==> src/rtl/uart_block_rx.sv <==
// Oversampling 8N1 UART receiver that packs BLOCK_BYTES bytes into one block behind a valid/ready output.
// Optional MODE_TAG_EN: block_mode flags blocks whose first byte is 8'hFF.
`timescale 1ns/1ps
module uart_block_rx #(
  parameter int CLK_FREQ     = 50_000_000,
  parameter int BAUDRATE     = 115_200,
  parameter int OVERSAMPLE   = 16,
  parameter int BLOCK_BYTES  = 16,
  parameter int TIMEOUT_BITS = 32
) (
  input  logic                     clk,
  input  logic                     reset,
  input  logic                     rx,
  output logic [8*BLOCK_BYTES-1:0] block_data,
  output logic                     block_valid,
  input  logic                     block_ready,
  output logic                     block_mode,
  output logic                     frame_err,
  output logic                     timeout,
  output logic                     overrun,
  output logic                     busy
);
  localparam int DIV      = CLK_FREQ / (BAUDRATE * OVERSAMPLE);
  localparam int DIV_W    = $clog2(DIV + 1);
  localparam int OS_W     = $clog2(OVERSAMPLE + 1);
  localparam int TO_TICKS = TIMEOUT_BITS * OVERSAMPLE;
  localparam int TO_W     = $clog2(TO_TICKS + 1);
  localparam int IDX_W    = $clog2(BLOCK_BYTES + 1);
  localparam int BW       = 8 * BLOCK_BYTES;

  typedef enum logic [1:0] {S_IDLE, S_START, S_DATA, S_STOP} state_t;

  state_t           state_q, state_d;
  logic             rx_s1_q, rx_s1_d, rx_s2_q, rx_s2_d;
  logic [DIV_W-1:0] div_q, div_d;
  logic [OS_W-1:0]  os_q, os_d;
  logic [2:0]       bit_q, bit_d;
  logic [7:0]       shift_q, shift_d;
  logic [IDX_W-1:0] idx_q, idx_d;
  logic [TO_W-1:0]  to_q, to_d;
  logic [BW-1:0]    buf_q, buf_d, blk_next;
  logic [BW-1:0]    data_q, data_d;
  logic             valid_q, valid_d;
  logic             frame_err_q, frame_err_d;
  logic             timeout_q, timeout_d;
  logic             overrun_q, overrun_d;
  logic             run, tick, complete, load;

  // The divider also runs while idle with a partial block so the timeout can count bit-times.
  assign run  = (state_q != S_IDLE) || (idx_q != '0);
  assign tick = run && (div_q == DIV_W'(DIV - 1));
  assign load = complete && (!valid_q || block_ready);

  always_comb begin
    state_d     = state_q;
    rx_s1_d     = rx;
    rx_s2_d     = rx_s1_q;
    div_d       = '0;
    os_d        = os_q;
    bit_d       = bit_q;
    shift_d     = shift_q;
    idx_d       = idx_q;
    to_d        = to_q;
    buf_d       = buf_q;
    data_d      = data_q;
    valid_d     = valid_q;
    frame_err_d = 1'b0;
    timeout_d   = 1'b0;
    overrun_d   = 1'b0;
    complete    = 1'b0;
    blk_next    = buf_q;
    blk_next[int'(idx_q)*8 +: 8] = shift_q;

    if (run) div_d = tick ? '0 : div_q + DIV_W'(1);

    case (state_q)
      S_IDLE: begin
        if (!rx_s2_q) begin
          state_d = S_START;
          div_d   = '0;
          os_d    = '0;
          to_d    = '0;
        end else if (tick && idx_q != '0) begin
          if (to_q == TO_W'(TO_TICKS - 1)) begin
            idx_d     = '0;
            to_d      = '0;
            timeout_d = 1'b1;
          end else begin
            to_d = to_q + TO_W'(1);
          end
        end
      end
      S_START: begin
        if (tick) begin
          if (os_q == OS_W'(OVERSAMPLE/2 - 1)) begin
            state_d = rx_s2_q ? S_IDLE : S_DATA;
            os_d    = '0;
            bit_d   = '0;
          end else begin
            os_d = os_q + OS_W'(1);
          end
        end
      end
      S_DATA: begin
        if (tick) begin
          if (os_q == OS_W'(OVERSAMPLE - 1)) begin
            os_d    = '0;
            shift_d = {rx_s2_q, shift_q[7:1]};
            bit_d   = bit_q + 3'd1;
            if (bit_q == 3'd7) state_d = S_STOP;
          end else begin
            os_d = os_q + OS_W'(1);
          end
        end
      end
      default: begin
        if (tick) begin
          if (os_q == OS_W'(OVERSAMPLE - 1)) begin
            state_d = S_IDLE;
            os_d    = '0;
            if (rx_s2_q) begin
              buf_d = blk_next;
              if (idx_q == IDX_W'(BLOCK_BYTES - 1)) begin
                idx_d    = '0;
                complete = 1'b1;
              end else begin
                idx_d = idx_q + IDX_W'(1);
              end
            end else begin
              frame_err_d = 1'b1;
              idx_d       = '0;
            end
          end else begin
            os_d = os_q + OS_W'(1);
          end
        end
      end
    endcase

    // A block finishing on the accepting clock replaces the old one without an overrun.
    if (load) begin
      data_d  = blk_next;
      valid_d = 1'b1;
    end else if (complete) begin
      overrun_d = 1'b1;
    end else if (valid_q && block_ready) begin
      valid_d = 1'b0;
    end
  end

  always_ff @(posedge clk or posedge reset) begin
    if (reset) begin
      state_q     <= S_IDLE;
      rx_s1_q     <= 1'b1;
      rx_s2_q     <= 1'b1;
      div_q       <= '0;
      os_q        <= '0;
      bit_q       <= '0;
      shift_q     <= '0;
      idx_q       <= '0;
      to_q        <= '0;
      buf_q       <= '0;
      data_q      <= '0;
      valid_q     <= 1'b0;
      frame_err_q <= 1'b0;
      timeout_q   <= 1'b0;
      overrun_q   <= 1'b0;
    end else begin
      state_q     <= state_d;
      rx_s1_q     <= rx_s1_d;
      rx_s2_q     <= rx_s2_d;
      div_q       <= div_d;
      os_q        <= os_d;
      bit_q       <= bit_d;
      shift_q     <= shift_d;
      idx_q       <= idx_d;
      to_q        <= to_d;
      buf_q       <= buf_d;
      data_q      <= data_d;
      valid_q     <= valid_d;
      frame_err_q <= frame_err_d;
      timeout_q   <= timeout_d;
      overrun_q   <= overrun_d;
    end
  end

`ifdef MODE_TAG_EN
  logic mode_q, mode_d;
  always_comb begin
    mode_d = mode_q;
    if (load) mode_d = (blk_next[7:0] == 8'hFF);
  end
  always_ff @(posedge clk or posedge reset) begin
    if (reset) mode_q <= 1'b0;
    else       mode_q <= mode_d;
  end
  assign block_mode = mode_q;
`else
  assign block_mode = 1'b0;
`endif

  assign block_data  = data_q;
  assign block_valid = valid_q;
  assign frame_err   = frame_err_q;
  assign timeout     = timeout_q;
  assign overrun     = overrun_q;
  assign busy        = (state_q != S_IDLE);
endmodule

==> config.mk <==
export PLATFORM = asap7
export DESIGN_NAME = uart_block_rx
export DESIGN_NICKNAME = d
export VERILOG_FILES = /design/src/rtl/uart_block_rx.sv
export SDC_FILE = /design/constraint.sdc
export NUM_CORES = 1
export LEC_CHECK = 0
export ABC_AREA = 1
export BUFFER_PORTS_ARGS = -buffer_cell BUFx2_ASAP7_75t_R
export CAP_MARGIN = 20
export CELL_PAD_IN_SITES_DETAIL_PLACEMENT = 1
export CELL_PAD_IN_SITES_GLOBAL_PLACEMENT = 1
export CORE_MARGIN = 2
export CORE_UTILIZATION = 45
export CORNER = BC
export CTS_BUF_LIST = BUFx8_ASAP7_75t_R BUFx16f_ASAP7_75t_R
export DETAILED_ROUTE_END_ITERATION = 6
export PLACE_DENSITY = 0.79
export SLEW_MARGIN = 10
export SYNTH_ARGS = -nofsm -noshare
export SYNTH_HDL_FRONTEND = slang
export SYNTH_SLANG_ARGS = --single-unit
==> constraint.sdc <==
# times in ps, capacitances in fF
create_clock -name clk -period 1100 [get_ports clk]
set_input_delay 55 -clock clk [delete_from_list [all_inputs] [get_ports clk]]
set_output_delay 55 -clock clk [all_outputs]
set_load 1 [all_outputs]
==> asap7_excerpts/config.mk <==
# Some lines of asap7/config.mk
# A value set with ?= is a default, which the design's own settings replace.
export DONT_USE_CELLS          = *x1p*_ASAP7* *xp*_ASAP7*
export DONT_USE_CELLS          += SDF* ICG*
export IO_PLACER_H             ?= M4
export IO_PLACER_V             ?= M5
export PLACE_DENSITY ?= 0.60
export MIN_ROUTING_LAYER       ?= M2
export MIN_CLK_ROUTING_LAYER   ?= M4
export MAX_ROUTING_LAYER       ?= M7
==> asap7_excerpts/tech.lef <==
# Some lines of asap7/lef/asap7_tech_1x_201209.lef
LAYER M2
  TYPE ROUTING ;
  DIRECTION HORIZONTAL ;
  WIDTH 0.018 ;
  PITCH 0.045 0.036 ;
END M2
LAYER M3
  TYPE ROUTING ;
  DIRECTION VERTICAL ;
  PITCH 0.036 ;
  WIDTH 0.018 ;
END M3
LAYER M4
  TYPE ROUTING ;
  DIRECTION HORIZONTAL ;
  PITCH 0.048 ;
  WIDTH 0.024 ;
END M4
LAYER M5
  TYPE ROUTING ;
  DIRECTION VERTICAL ;
  PITCH 0.048 ;
  WIDTH 0.024 ;
END M5
LAYER M6
  TYPE ROUTING ;
  DIRECTION HORIZONTAL ;
  PITCH 0.064 ;
  WIDTH 0.032 ;
END M6
LAYER M7
  TYPE ROUTING ;
  DIRECTION VERTICAL ;
  PITCH 0.064 ;
  WIDTH 0.032 ;
  TYPE ROUTING ;
  DIRECTION VERTICAL ;
END M7
# Some lines of asap7/lef/asap7sc7p5t_28_R_1x_220121a.lef
SITE asap7sc7p5t
  CLASS CORE ;
  SIZE 0.054 BY 0.270 ;
END asap7sc7p5t
==> asap7_excerpts/setRC.tcl <==
# Some lines of asap7/setRC.tcl
# kohm/um and fF/um, for estimates until the routed wires are extracted.
set_layer_rc -layer M2 -resistance 4.62311E-02 -capacitance 1.84542E-01
set_layer_rc -layer M3 -resistance 3.63251E-02 -capacitance 1.53955E-01
set_layer_rc -layer M4 -resistance 2.03083E-02 -capacitance 1.89434E-01
set_layer_rc -layer M5 -resistance 1.93005E-02 -capacitance 1.71593E-01
set_layer_rc -layer M6 -resistance 1.18619E-02 -capacitance 1.76146E-01
set_layer_rc -layer M7 -resistance 1.25311E-02 -capacitance 1.47030E-01
set_wire_rc -signal -resistance 3.23151E-02 -capacitance 1.73323E-01
set_wire_rc -clock -resistance 5.13971E-02 -capacitance 1.44549E-01
==> asap7_excerpts/cells.lib <==
/* An excerpt, not the whole library; the values are those that the flow read. Cells: for some kinds
   of gate, the type with the most total area after synthesis of the first run. It also covers part
   of the worst setup path after synthesis of the first run. Some of that path's arcs have their
   delay table, in full. All files have the units and conditions of the first. Other cells,
   attributes and tables are omitted. */
/* asap7/lib/NLDM/asap7sc7p5t_AO_RVT_FF_nldm_211120.lib.gz */
library (asap7sc7p5t_AO_RVT_FF_nldm_211120) {
  delay_model : table_lookup;
  capacitive_load_unit (1,ff);
  leakage_power_unit : "1pW";
  time_unit : "1ps";
  voltage_unit : "1V";
  nom_temperature : 0;
  nom_voltage : 0.77;
  operating_conditions (PVT_0P77V_0C) {
    process : 1;
    temperature : 0;
    voltage : 0.77;
  }
  cell (AO21x1_ASAP7_75t_R) {
    area : 0.08748;
    leakage_power () {
      value : 82.0151;
    }
    pin (Y) {
      direction : output;
      function : "(A1 * A2) + (B)";
    }
    pin (A1) {
      direction : input;
      capacitance : 0.620008;
    }
    pin (A2) {
      direction : input;
      capacitance : 0.634173;
    }
    pin (B) {
      direction : input;
      capacitance : 0.634463;
    }
  }
}
/* asap7/lib/NLDM/asap7sc7p5t_INVBUF_RVT_FF_nldm_220122.lib.gz */
library (asap7sc7p5t_INVBUF_RVT_FF_nldm_211120) {
  lu_table_template (delay_template_7x7_x1) {
    variable_1 : input_net_transition;
    variable_2 : total_output_net_capacitance;
  }
  cell (BUFx12f_ASAP7_75t_R) {
    area : 0.26244;
    pin (Y) {
      direction : output;
      function : "A";
      timing () {
        related_pin : "A";
        timing_sense : positive_unate;
        timing_type : combinational;
        cell_rise (delay_template_7x7_x1) {
          index_1 ("5, 10, 20, 40, 80, 160, 320");
          index_2 ("5.76, 11.52, 23.04, 46.08, 92.16, 184.32, 368.64");
          values ( \
            "11.7695, 13.6289, 16.8438, 22.693, 33.9706, 56.3319, 100.961", \
            "13.2901, 15.1454, 18.3575, 24.2125, 35.4957, 57.8589, 102.44", \
            "15.7783, 17.655, 20.8807, 26.7487, 38.0435, 60.4112, 105.031", \
            "19.1883, 21.0962, 24.3763, 30.2871, 41.639, 64.019, 108.627", \
            "23.5832, 25.5927, 28.9187, 34.8112, 46.1412, 68.6625, 113.301", \
            "29.0419, 31.2327, 34.75, 40.7354, 52.1633, 74.497, 118.995", \
            "35.1259, 37.5945, 41.4923, 47.8605, 59.261, 81.5759, 126.105" \
          );
        }
      }
    }
    pin (A) {
      direction : input;
      capacitance : 2.60175;
    }
  }
}
/* asap7/lib/NLDM/asap7sc7p5t_OA_RVT_FF_nldm_211120.lib.gz */
library (asap7sc7p5t_OA_RVT_FF_nldm_211120) {
  cell (OAI21x1_ASAP7_75t_R) {
    area : 0.11664;
    leakage_power () {
      value : 91.5746;
    }
    pin (Y) {
      direction : output;
      function : "(!A1 * !A2) + (!B)";
    }
    pin (A1) {
      direction : input;
      capacitance : 1.23921;
    }
    pin (A2) {
      direction : input;
      capacitance : 1.07892;
    }
    pin (B) {
      direction : input;
      capacitance : 1.37889;
    }
  }
}
/* asap7/lib/NLDM/asap7sc7p5t_SIMPLE_RVT_FF_nldm_211120.lib.gz */
library (asap7sc7p5t_SIMPLE_RVT_FF_nldm_250407) {
  lu_table_template (delay_template_7x7) {
    variable_1 : input_net_transition;
    variable_2 : total_output_net_capacitance;
  }
  cell (NAND2x1_ASAP7_75t_R) {
    area : 0.08748;
    cell_leakage_power : 73.0228;
    leakage_power () {
      value : 73.0228;
    }
    pin (Y) {
      direction : output;
      function : "(!A) + (!B)";
    }
    pin (A) {
      direction : input;
      capacitance : 1.07898;
    }
    pin (B) {
      direction : input;
      capacitance : 1.08055;
    }
  }
  cell (NAND2x2_ASAP7_75t_R) {
    area : 0.1458;
    pin (Y) {
      direction : output;
      function : "(!A) + (!B)";
      timing () {
        related_pin : "A";
        timing_sense : negative_unate;
        timing_type : combinational;
        cell_rise (delay_template_7x7) {
          index_1 ("5, 10, 20, 40, 80, 160, 320");
          index_2 ("1.44, 2.88, 5.76, 11.52, 23.04, 46.08, 92.16");
          values ( \
            "7.70223, 9.71987, 13.6363, 21.3366, 36.6264, 67.135, 128.084", \
            "9.34862, 11.3785, 15.3199, 23.0438, 38.3531, 68.8662, 129.848", \
            "12.2252, 14.6549, 18.7669, 26.515, 41.8539, 72.3806, 133.367", \
            "16.3774, 19.5022, 24.8643, 33.517, 48.88, 79.4439, 140.475", \
            "22.4811, 26.5498, 33.5988, 44.9362, 62.9085, 93.5507, 154.657", \
            "31.7285, 37.1278, 46.3945, 61.2255, 84.9883, 121.485, 183.076", \
            "46.8582, 53.7978, 65.5195, 85.1937, 116.415, 164.683, 238.864" \
          );
        }
      }
    }
    pin (A) {
      direction : input;
      capacitance : 2.09909;
    }
    pin (B) {
      direction : input;
      capacitance : 2.22176;
    }
  }
  cell (NOR2x1_ASAP7_75t_R) {
    area : 0.08748;
    cell_leakage_power : 45.8729;
    leakage_power () {
      value : 45.8729;
    }
    pin (Y) {
      direction : output;
      function : "(!A * !B)";
    }
    pin (A) {
      direction : input;
      capacitance : 1.08944;
    }
    pin (B) {
      direction : input;
      capacitance : 1.10419;
    }
  }
}
/* asap7/lib/NLDM/asap7sc7p5t_SEQ_RVT_FF_nldm_220123.lib */
library (asap7sc7p5t_SEQ_RVT_FF_nldm_220123) {
  lu_table_template (delay_template_7x7) {
    variable_1 : input_net_transition;
    variable_2 : total_output_net_capacitance;
  }
  cell (DFFASRHQNx1_ASAP7_75t_R) {
    area : 0.37908;
    leakage_power () {
      value : 190.671;
    }
    pin (QN) {
      direction : output;
      function : "IQN";
      timing () {
        related_pin : "CLK";
        timing_sense : non_unate;
        timing_type : rising_edge;
        cell_fall (delay_template_7x7) {
          index_1 ("5, 10, 20, 40, 80, 160, 320");
          index_2 ("0.72, 1.44, 2.88, 5.76, 11.52, 23.04, 46.08");
          values ( \
            "36.5224, 40.4407, 46.7566, 56.3899, 71.9257, 99.6584, 153.253", \
            "38.0546, 41.9779, 48.2945, 57.9249, 73.4601, 101.169, 154.744", \
            "40.8568, 44.7739, 51.0991, 60.73, 76.2625, 103.966, 157.508", \
            "45.0069, 48.9207, 55.2367, 64.8754, 80.4174, 108.155, 161.747", \
            "50.5199, 54.4289, 60.7485, 70.3828, 85.9414, 113.695, 167.257", \
            "57.7569, 61.6462, 67.9493, 77.5765, 93.1119, 120.851, 174.49", \
            "66.8251, 70.6945, 76.9778, 86.5942, 102.135, 129.85, 183.41" \
          );
        }
      }
    }
    pin (CLK) {
      direction : input;
      capacitance : 0.503152;
    }
    pin (D) {
      direction : input;
      capacitance : 0.623429;
    }
    pin (RESETN) {
      direction : input;
      capacitance : 0.802909;
    }
    pin (SETN) {
      direction : input;
      capacitance : 1.16446;
    }
    ff (IQN,IQNN) {
      clear : "!SETN";
      clocked_on : "CLK";
      next_state : "!D";
      preset : "!RESETN";
    }
  }
}
# [Cells and area after synthesis of the first run, for the excerpt's cell types]
[synth_cell_usage] lib_cell="DFFASRHQNx1" count=300 area_um2=113.724
[synth_cell_usage] lib_cell="NAND2x1" count=482 area_um2=42.165
[synth_cell_usage] lib_cell="NOR2x1" count=248 area_um2=21.695
[synth_cell_usage] lib_cell="OAI21x1" count=167 area_um2=19.479
[synth_cell_usage] lib_cell="AO21x1" count=156 area_um2=13.647
[synth_cell_usage] lib_cell="BUFx12f" count=10 area_um2=2.624
[synth_cell_usage] lib_cell="NAND2x2" count=6 area_um2=0.875
[synth_cell_usage] lib_cell="types not in the excerpt (26)" count=509 area_um2=38.141
[synth_cell_usage] lib_cell="all cells" count=1878 area_um2=252.351

# [Slew, load and delay along the worst setup path after synthesis of the first run]
# Ideal clock, no wire load.
[synth_path_start] path_type="reg2reg" launch_clk_at_ps=0.0
[synth_path_arcs] lib_cell="DFFASRHQNx1" arc="CLK -> QN" edges="rise -> fall" input_slew_ps=0.0 fanout=4 output_load_fF=3.64 cell_delay_ps=47.8 t_out_ps=47.8
[synth_path_arcs] lib_cell="INVx2" arc="A -> Y" edges="fall -> rise" input_slew_ps=30.5 fanout=3 output_load_fF=3.93 cell_delay_ps=15.2 t_out_ps=62.9
[synth_path_arcs] lib_cell="NOR2x2" arc="B -> Y" edges="rise -> fall" input_slew_ps=18.7 fanout=2 output_load_fF=3.51 cell_delay_ps=12.2 t_out_ps=75.1
[synth_path_arcs] lib_cell="NAND3x2" arc="A -> Y" edges="fall -> rise" input_slew_ps=18.8 fanout=4 output_load_fF=5.50 cell_delay_ps=17.8 t_out_ps=92.8
[synth_path_arcs] lib_cell="INVx3" arc="A -> Y" edges="rise -> fall" input_slew_ps=28.9 fanout=4 output_load_fF=6.01 cell_delay_ps=13.3 t_out_ps=106.1
[synth_path_arcs] lib_cell="NAND2x2" arc="A -> Y" edges="fall -> rise" input_slew_ps=16.4 fanout=4 output_load_fF=5.51 cell_delay_ps=17.2 t_out_ps=123.3
[synth_path_arcs] lib_cell="NOR2x2" arc="B -> Y" edges="rise -> fall" input_slew_ps=24.4 fanout=3 output_load_fF=3.89 cell_delay_ps=13.8 t_out_ps=137.1
[synth_path_arcs] lib_cell="NAND2x2" arc="B -> Y" edges="fall -> rise" input_slew_ps=15.9 fanout=2 output_load_fF=2.67 cell_delay_ps=11.4 t_out_ps=148.5
[synth_path_arcs] lib_cell="BUFx6f" arc="A -> Y" edges="rise -> rise" input_slew_ps=15.7 fanout=10 output_load_fF=26.02 cell_delay_ps=25.6 t_out_ps=174.1
[synth_path_arcs] lib_cell="BUFx12f" arc="A -> Y" edges="rise -> rise" input_slew_ps=29.9 fanout=10 output_load_fF=10.78 cell_delay_ps=19.1 t_out_ps=193.2
[synth_path_arcs] lib_cell="OAI21x1" arc="A2 -> Y" edges="rise -> fall" input_slew_ps=10.5 fanout=1 output_load_fF=1.05 cell_delay_ps=7.8 t_out_ps=201.0
[synth_path_arcs] lib_cell="NAND2x1" arc="A -> Y" edges="fall -> rise" input_slew_ps=12.9 fanout=1 output_load_fF=0.62 cell_delay_ps=10.0 t_out_ps=211.0
[synth_capture] arrival_time_ps=211.0 required_time_ps=1085.0 slack_ps=874.0

==> reports/metrics.csv, run 1 <==
stage,metric,value,unit
run_status,status,finished with violations,
run_status,failing checks,negative hold slack,
die,Die W,27.7,um
drt,Avg WL per Cell,2.35,um
cts,deepest clock path buffer count,3,
die,Starting Density,45.5,%
sta,max-slew violation count,0,
sta,final setup violation count,0,
cts,clk sink count,300,
synthesis,Area contributors post-synth,"DFFASRHQNx1 45%, NAND2x1 17%, NOR2x1 8.6%",
global_routing,Total GRT Usage,8.84,%
power,NetSw,0.172,mW
critical_path,"reg-to-reg slack, setup",582,ps
power,switching portion of total power,30.8,%
synthesis,Yosys top cell by area,DFFASRHQNx1,
finish,Reg area,114,um^2
hold_path,Tightest Hold Check Type,in -> async,
placement,PortBufs,136,
sta,RSZ-0062 raised after global routing,false,
placement,dpl cells,2389,
synthesis,Yosys reg bits,300,
synthesis,Syn Area/Cell,0.134,um^2
finish,Fillers,3823,
critical_path,crit path kind,reg -> reg,
die,I/O Pins,138,
power,Pleak,138,nW
synthesis,Unique masters post-synth,33,
synthesis,Ys Warns,1,
critical_path,crit-path most repeated cell,NAND2x2,
critical_path,Worst EP arrival,567,ps
placement,gpl congestion,0.569,
sta,final worst path period need,518,ps
power,Gate power share,3.7,%
drt,final wirelength,5700,um
critical_path,Critical Path Fanout Max,44,
cts,CTS tree,built,
sta,f_max,1930,MHz
die,core area,554,um^2
power,P_int,0.387,mW
drt,initial DRC count,349,
power,peak supply drop,1120,uV
cts,Worst-path clk slew,15,ps
finish,Final nets,2244,
drt,drc violations,0,
finish,synth-to-layout area growth,10.7,%
cts,worst skew pair latency,69,ps
sta,worst slew pin tran,286,ps
sta,Rel. slew slack,10.7,%
power,Flop pwr share,40.0,%
drt,Final ANT Viol Nets,0,
die,DIE HEIGHT,27.7,um
critical_path,crit-path cells,"INVx1, NOR2x1, NAND2x2, INVx4, NAND2x2, BUFx3, OAI21x1, NAND2x1",
critical_path,max incr delay on CP,96,ps
global_routing,total gr overflow,0,
synthesis,Yosys top cell area share,45.1,%
cts,H-Tree Depth,1,
finish,"most common cell after layout, fill and taps aside",NAND2x1,
placement,detailed placement HPWL,3890,um
global_routing,vias in the first global route,15803,
global_routing,first-pass GRT wire length,8860,um
finish,area of the multi-input gates,117,um^2
die,Site Rows,87,
power,Power Density,2000,nW/um^2
sta,final setup skew,8.14,ps
cts,CTS Hold Buffers Added,2,
critical_path,Worst Setup Start Kind,flop,
synthesis,Mapped Area,252,um^2
critical_path,Crit path required time,1149,ps
global_routing,largest net degree at the start of global routing,123,
sta,final worst path period share,47.1,%
critical_path,CP Capture Type,flop,
drt,first-pass iteration count of the detailed router,4,
sta,setup_tns,0,ps
cts,Resized cells post-CTS,0,
power,clock network power share,56.3,%
die,die area,766,um^2
sta,Fin Hold WS,-0.146,ps
synthesis,cell count after synthesis,1878,
drt,Vias,16848,
synthesis,post-synthesis sequential area ratio,45.1,%
drt,DR vias/cell,6.94,
finish,diode count,0,
cts,clock root buffer,BUFx8,
cts,Num CTS Buffers,18,
finish,fin cells,2426,
run,max-cap violations,0,
finish,"commonest non-fill, non-tap cells in the layout","482 x NAND2x1, 300 x DFFASRHQNx1, 300 x TIEHIx1",
finish,share of cells above drive strength 1,11.3,%
sta,final hold vios,1,
critical_path,Crit-path slowest cell,DFFASRHQNx1,
cts,post-CTS setup buffers,0,
-- cells in the mapped netlist (all sizes together) --
| cell | n |
|---|---|
| OA21 | 26 |
| AO21 | 156 |
| OAI21 | 167 |
| TIEHI | 1 |
| XOR2 | 10 |
| AND2 | 7 |
| OAI22 | 1 |
| NAND3 | 20 |
| AND5 | 9 |
| AND4 | 1 |
| OR5 | 11 |
| OR4 | 5 |
| AND3 | 10 |
| NOR3 | 3 |
| OR2 | 2 |
| AOI21 | 35 |
| XNOR2 | 2 |
| INV | 257 |
| DFFASRHQN | 300 |
| BUF | 110 |
| TIELO | 1 |
| NAND2 | 488 |
| NOR2 | 256 |
-- critical path, delay by kind of cell (launching register included) --
family                 cells  cell delay [ps]
buffers and inverters      3              154
AND/OR/NAND/NOR            4              145
flip-flops                 1               96
AO/OA/AOI/OAI              1               18
-- per-stage QoR --
step / total power, mW / hold WS, ps / area, um^2 / setup slack [ps] / utilization [%]
3_5_place_dp: 0.249 / 34.8 / 271 / 631 / 48.9
5_1_grt: 0.576 / 1.74 / 279 / 571 / 50.4
6_report: 0.559 / -0.146 / 279 / 582 / 50.4
3_3_place_gp: 0.249 / 34.4 / 271 / 641 / 48.9
4_1_cts: 0.561 / 5.21 / 278 / 622 / 50.2
2_1_floorplan: 0.247 / 30.8 / 265 / 270 / -
-- cells by family (layout without fill, tap and decap cells) --
kind of cell    Yosys count  in the layout  share of synthesized area [%]
other cells               2            301                         0.0347
compound gates          385            385                           15.9
simple gates            812            812                           29.5
flops                   300            300                           45.1
xor+xnor                 12             12                          0.763
buf+inv                 367            442                           8.78
-- cell type report --
| class | count | area share, % |
|---|---|---|
| Tap cell | 174 | 1.82 |
| Inverter | 257 | 4.09 |
| Clock buffer | 22 | 2.21 |
| Multi-Input combinational cell | 1209 | 41.7 |
| Tie cell | 301 | 4.71 |
| Sequential cell | 300 | 40.7 |
| Clock inverter | 10 | 0.334 |
| Timing Repair Buffer | 153 | 4.38 |
-- power by group through the flow --
stage	sequential, mW	combinational [mW]	clock [mW]
after floorplan	0.230	0.0173	0
after global placement	0.230	0.0194	0
after detailed placement	0.230	0.0195	0
after CTS	0.224	0.0196	0.318
after global routing	0.223	0.0223	0.330
final	0.224	0.0205	0.315
-- path summary, 6_finish.rpt --
check,from,end,cells past startpoint
hold reg to reg,rx_s1_q,rx_s2_q,1
setup / recovery,idx_q[4],block_data[44],8
hold / removal,reset,block_data[28],2
setup reg to reg,idx_q[4],block_data[44],8
max in group asynchronous,reset,block_data[96],4
min in group clk,rx,rx_s1_q,3
-- sequential cells by signal, summed over array words and instances (netlist names) --
signal       cells
block_data     128
shift_q          8
overrun          1
idx_q            5
os_q             5
timeout          1
rx_s1_q          1
bit_q            3
frame_err        1
div_q            5
rx_s2_q          1
state_q          2
buf_q          128
block_valid      1
to_q            10
-- routing by layer --
metal  wire length (um)  track usage, %
M2                 2130            20.6
M3                 2950            19.0
M4                  474            1.79
M5                  135            1.41
M6                    0               0
M7                    0               0
Note: power is estimated with default switching activity, not from simulation.
==> run 2: changes to the inputs <==
- ABC_AREA: 1 -> 0
- clock period: 1100 -> 493 ps (I/O delays scaled with it)
==> reports/metrics.csv, run 2 <==
stage,metric,value,unit,change
critical_path,reg2reg path depth,6,,-2
cts,CTS Hold Buffers Added,10,,+8
global_routing,global routing usage on M2,21.8,%,+1.2 points
finish,area of the multi-input gates,92.3,um^2,-21%
cts,Worst-path clk slew,15,ps,about the same
finish,diode count,0,,unchanged
critical_path,Crit-path slowest cell,DFFASRHQNx1,,
placement,detailed placement HPWL,3550,um,-8.8%
die,Site Rows,81,,-6.9%
drt,final wirelength,5210,um,-8.6%
placement,gpl congestion,0.569,,about the same
synthesis,Syn Area/Cell,0.143,um^2,+6.3%
hold_path,hold_sp,rx,,
critical_path,CP top delay family,simple AND/OR/NAND/NOR gates,,
drt,initial DRC count,405,,+16%
placement,dpl cells,2009,,-16%
global_routing,total gr overflow,0,,unchanged
cts,worst skew pair latency,67,ps,-2 ps
synthesis,Mapped Area,222,um^2,-12%
critical_path,crit-path cells,"OR3x2, NOR2x1, AND3x2, NAND2x2, BUFx6f, OAI21x1",,
critical_path,Worst Setup Start Kind,flop,,
die,Starting Density,45.8,%,+0.28 points
global_routing,vias in the first global route,14322,,-9.4%
global_routing,first-pass GRT wire length,8040,um,-9.3%
die,core area,484,um^2,-13%
critical_path,crit path kind,reg -> reg,,
sta,worst slew pin tran,243,ps,-43.2 ps
synthesis,Yosys top cell by area,DFFASRHQNx1,,
sta,f_max,2470,MHz,+28%
finish,share of cells above drive strength 1,24.2,%,+13 points
global_routing,global routing usage on M4,1.61,%,-0.18 points
synthesis,Area contributors post-synth,"DFFASRHQNx1 50%, OA21x2 8.8%, NAND2x1 7.8%",,
cts,H-Tree Depth,1,,unchanged
cts,Num CTS Buffers,17,,-1
critical_path,Crit path required time,540,ps,-609 ps
finish,Final nets,1881,,-16%
sta,final hold vios,0,,-1
die,DIE HEIGHT,26.2,um,-5.4%
sta,Rel. slew slack,24.2,%,+13 points
die,die area,686,um^2,-10%
cts,clk sink count,292,,-2.7%
critical_path,CP Capture Type,flop,,
synthesis,Yosys top cell area share,49.9,%,+4.8 points
drt,DR vias/cell,7.53,,+8.4%
die,Die W,26.2,um,-5.4%
critical_path,Worst EP arrival,452,ps,-116 ps
critical_path,RR Startpoint,idx_q[0],,
sta,RSZ-0062 raised after global routing,false,,
synthesis,Ys Warns,1,,unchanged
cts,clock root buffer,BUFx8,,
sta,setup_tns,0,ps,unchanged
drt,Vias,15420,,-8.5%
critical_path,Critical Path Fanout Max,41,,-6.8%
finish,number of flip-flops in the largest register,128,,
run,max-cap violations,0,,unchanged
synthesis,Yosys reg bits,292,,-2.7%
cts,CTS tree,built,,
run_status,status,"complete, no violations",,
placement,placed inst area,239,um^2,-12%
critical_path,"reg-to-reg slack, setup",88,ps,-494 ps
drt,first-pass iteration count of the detailed router,4,,unchanged
sta,final setup skew,7.33,ps,-0.810 ps
cts,post-CTS setup buffers,0,,unchanged
global_routing,Total GRT Usage,8.98,%,+0.15 points
finish,"commonest non-fill, non-tap cells in the layout","292 x DFFASRHQNx1, 292 x TIEHIx1, 198 x NAND2x1",,
sta,max-slew violation count,0,,unchanged
synthesis,post-synthesis sequential area ratio,49.9,%,+4.8 points
hold_path,WHS Endpoint,rx_s1_q,,
cts,deepest clock path buffer count,3,,unchanged
sta,final worst path period share,82.1,%,+35 points
finish,Reg area,111,um^2,-2.7%
cts,Resized cells post-CTS,0,,unchanged
sta,final worst path period need,405,ps,-113 ps
finish,Finished Cell Area,246,um^2,-12%
synthesis,top post-synthesis cells by count,"292 x DFFASRHQNx1, 199 x NAND2x1, 191 x OA21x2",,
power,peak supply drop,2770,uV,+150%
finish,synth-to-layout area growth,11.1,%,
die,I/O Pins,138,,unchanged
global_routing,largest net degree at the start of global routing,132,,+7.3%
power,Power Density,4970,nW/um^2,+150%
drt,drc violations,0,,unchanged
drt,Final ANT Viol Nets,0,,unchanged
power,Final Power,1.23,mW,+120%
global_routing,busiest grt layer,M2,,
sta,final setup violation count,0,,unchanged
synthesis,Unique masters post-synth,35,,+6.1%
critical_path,max incr delay on CP,86,ps,-10 ps
synthesis,fraction of registers with async set/reset,100,%,unchanged
hold_path,Tightest Hold Check Type,in -> reg,,
global_routing,M3 usage,19.1,%,+0.055 points
synthesis,cell count after synthesis,1552,,-17%
synthesis,"count leader, synth",DFFASRHQNx1,,
finish,fin cells,2048,,-16%
power,Pleak,139,nW,+0.82%
finish,Fillers,3212,,-16%
drt,Avg WL per Cell,2.54,um,+8.3%
hold_path,Hold Path Depth,5,,
synthesis,commonest register cell after synthesis,DFFASRHQNx1,,
critical_path,reg2reg end,block_data[63],,
placement,PortBufs,136,,unchanged
critical_path,WP buf/inv,1,,-2
==> run 2: cell types whose count changed in the layout (fill, tap and decap cells not counted), moves of 54 or more <==
cell and delta:
OA21x2 +165, OAI21x1 -145, INVx1 -84, NAND2x1 -284, AND4x1 +83, NOR2x1 -215
AND3x1 +54
==> run 2: worst max-delay path by stage <==
| stage | start | endpoint | slack [ps] | cells after the start |
|---|---|---|---|---|
| 4_1_cts | idx_q[2] | block_data[63] | 107 | 6 |
| 2_1_floorplan | reset | rx_s1_q | 87 | 1 |
| 5_1_grt | idx_q[2] | block_data[63] | 81 | 6 |
| 6_report | idx_q[0] | block_data[63] | 88 | 6 |
| 3_3_place_gp | idx_q[2] | block_data[127] | 117 | 6 |
| 3_5_place_dp | idx_q[2] | block_data[127] | 111 | 6 |
==> run 2: power breakdown <==
part           internal, mW  leakage [nW]  total, mW  switching, mW
clock network         0.312          5.65      0.624          0.312
registers             0.556          31.4      0.557       0.000400
logic               0.00349           102     0.0445         0.0409
total                 0.871           139       1.23          0.354
==> run 2: logic make-up (layout without fill, tap and decap cells) <==
logic type / Yosys count / count (layout) / synth area share (%)
compound gates: 436 / 436 / 20.2
xor+xnor: 3 / 3 / 0.217
buf+inv: 309 / 352 / 8.45
flops: 292 / 292 / 49.9
other cells: 2 / 293 / 0.0394
simple gates: 510 / 510 / 21.1
==> run 2: per-layer routing <==
metal	wire length (um)	share of wire, %
M3	2660	51
M6	0	0
M2	1970	38
M5	96	1.8
M7	0	0
M4	476	9.1
==> run 2: cell type report <==
cell class,instances,share of cell area [%]
Inverter,166,2.98
Tap cell,162,1.92
Multi-Input combinational cell,949,37.5
Clock inverter,9,0.308
Tie cell,293,5.20
Sequential cell,292,44.9
Timing Repair Buffer,158,4.98
Clock buffer,19,2.18
==> run 2: stage by stage <==
| step | hold slack (ps) | worst slack [ps] | util (%) |
|---|---|---|---|
| global placement | 25.8 | 117 | 49.4 |
| global route | 1.72 | 80.8 | 50.9 |
| CTS | 1.20 | 107 | 50.8 |
| detailed placement | 25.8 | 111 | 49.4 |
| floorplan | 14.7 | 86.7 | - |
| finish | 3.60 | 88.2 | 50.9 |
==> run 2: worst register-to-register path, delay by kind of cell, from the launching register on <==
family	cells	stage delay [ps]
DFF	1	86
AOI/OAI and AO/OA	1	44
and+or+nand+nor	4	193
buffers and inverters	1	63
==> run 3: changes to the inputs <==
- clock period: 493 -> 380 ps (I/O delays scaled with it)
==> reports/metrics.csv, run 3 (synthesis gave the netlist of run 2 again) <==
stage,metric,value,unit,change
drt,initial DRC count,426,,+5.2%
die,I/O Pins,138,,unchanged
cts,Worst-path clk slew,14,ps,-2 ps
power,NetSw,0.468,mW,+32%
critical_path,max incr delay on CP,69,ps,-17 ps
run,max-cap violations,0,,unchanged
finish,area of the multi-input gates,92.3,um^2,unchanged
power,peak supply drop,3800,uV,+37%
finish,Reg area,111,um^2,unchanged
critical_path,CP Launch Point,state_q[1],,
drt,Vias,15541,,+0.78%
critical_path,Critical Path Fanout Max,131,,+220%
power,Power Density,6410,nW/um^2,+29%
global_routing,first-pass GRT wire length,8060,um,+0.16%
sta,setup_tns,0,ps,unchanged
sta,worst slew pin tran,126,ps,-117 ps
critical_path,RR Startpoint,state_q[1],,
die,core area,484,um^2,unchanged
drt,Final ANT Viol Nets,0,,unchanged
cts,post-CTS setup buffers,0,,unchanged
cts,clk sink count,292,,unchanged
finish,"commonest non-fill, non-tap cells in the layout","292 x DFFASRHQNx1, 292 x TIEHIx1, 198 x NAND2x1",,
critical_path,CP Capture Type,flop,,
finish,Final nets,1902,,+1.1%
power,Pleak,142,nW,+2.1%
finish,diode count,0,,unchanged
drt,DR vias/cell,7.51,,-0.19%
critical_path,crit-path cells,"OR4x1, OR4x2, NOR2x2, BUFx24, AND4x1, AO21x1",,
sta,RSZ-0062 raised after global routing,false,,
sta,final worst path period need,313,ps,-91.5 ps
cts,worst skew pair latency,67,ps,about the same
finish,share of cells above drive strength 1,25.1,%,+0.90 points
die,Site Rows,81,,unchanged
critical_path,crit path kind,reg -> reg,,
sta,final worst path period share,82.5,%,+0.35 points
global_routing,largest net degree at the start of global routing,132,,unchanged
placement,detailed placement HPWL,3610,um,+1.7%
cts,deepest clock path buffer count,3,,unchanged
global_routing,total gr overflow,0,,unchanged
cts,H-Tree Depth,1,,unchanged
critical_path,Crit-path slowest cell,DFFASRHQNx1,,
sta,final setup violation count,0,,unchanged
critical_path,Worst EP arrival,365,ps,-86 ps
critical_path,Crit path required time,432,ps,-108 ps
die,DIE HEIGHT,26.2,um,unchanged
power,P_int,1.12,mW,+29%
power,Gate power share,3.8,%,+0.2 points
drt,Avg WL per Cell,2.53,um,-0.40%
finish,synth-to-layout area growth,12.0,%,
power,clock network power share,50.8,%,about the same
sta,max-slew violation count,0,,unchanged
cts,clock root buffer,BUFx8,,
hold_path,Tightest Hold Check Type,in -> async,,
die,die area,686,um^2,unchanged
sta,Rel. slew slack,60.6,%,+36 points
placement,PortBufs,136,,unchanged
sta,f_max,3190,MHz,+29%
cts,Num CTS Buffers,17,,unchanged
finish,number of flip-flops in the largest register,128,,unchanged
global_routing,vias in the first global route,14331,,+0.063%
power,switching portion of total power,29.4,%,+0.53 points
cts,CTS tree,built,,
sta,final setup skew,6.80,ps,-0.528 ps
die,Starting Density,45.8,%,unchanged
run_status,status,"complete, no violations",,
placement,gpl congestion,0.576,,+1.2%
drt,final wirelength,5240,um,+0.58%
drt,first-pass iteration count of the detailed router,3,,-1
finish,Fillers,3236,,+0.75%
power,Flop pwr share,45.3,%,about the same
critical_path,Worst Setup Start Kind,flop,,
global_routing,Total GRT Usage,9.02,%,+0.034 points
drt,drc violations,0,,unchanged
sta,final hold vios,0,,unchanged
power,Final Power,1.59,mW,+30%
die,Die W,26.2,um,unchanged
[run 3: cell types whose count changed in the layout (fill, tap and decap cells not counted), sizes merged]
cell  change
BUF      +20
[run 3: final cells by class]
cell class	count	share of cell area, %
clock buffers	18	2.09
clock inverters	9	0.352
inverters	166	2.96
multi-input cells	949	37.2
flip-flops and latches	292	44.6
well taps	162	1.90
tie cells	293	5.16
repair buffers	179	5.83
[run 3: final timing paths]
| path | to | slack (ps) | depth (start not counted) |
|---|---|---|---|
| setup / recovery | block_data[94] | 67 | 6 |
| hold / removal | buf_q[81] | 6 | 6 |
| setup reg to reg | block_data[94] | 67 | 6 |
| hold reg to reg | rx_s2_q | 32 | 1 |
| max in group asynchronous | buf_q[116] | 232 | 8 |
| min in group clk | overrun | 12 | 6 |
[run 3: per-stage QoR]
stage | cell area [um^2] | setup slack (ps) | std cells | util (%) | hold slack (ps)
final | 248 | 66.7 | 2068 | 51.3 | 5.65
after global placement | 241 | 89.3 | 2027 | 49.8 | 20.1
after CTS | 248 | 77.8 | 2066 | 51.2 | 6.27
after detailed placement | 241 | 81.8 | 2027 | 49.8 | 20.2
after floorplan | 235 | 104 | 1843 | - | 9.03
after global routing | 248 | 62.0 | 2068 | 51.3 | 5.89
[run 3: timing repair]
action                    CTS  global route
gates resized for setup     0             0
hold buffers               12             1
hold endpoints to repair  109             4
[run 3: worst max-delay path: cells and delay by family, from the launching register on]
kind            cells  cell delay [ps]
flops               1               69
compound gates      1               13
simple gates        4              146
buf+inv             1               30
[run 3: power groups by stage]
stage	Sequential (mW)	Clock (mW)	Combinational [mW]
after global routing	0.721	0.847	0.0662
after CTS	0.723	0.817	0.0582
after global placement	0.741	0	0.0555
after floorplan	0.744	0	0.0476
after detailed placement	0.741	0	0.0557
final	0.722	0.809	0.0611
[run 3: routing by layer]
layer,track usage [%],wire length [um]
M2,21.3,1970
M3,19.3,2700
M4,1.91,472
M5,1.22,97
M6,0,0
M7,0,0
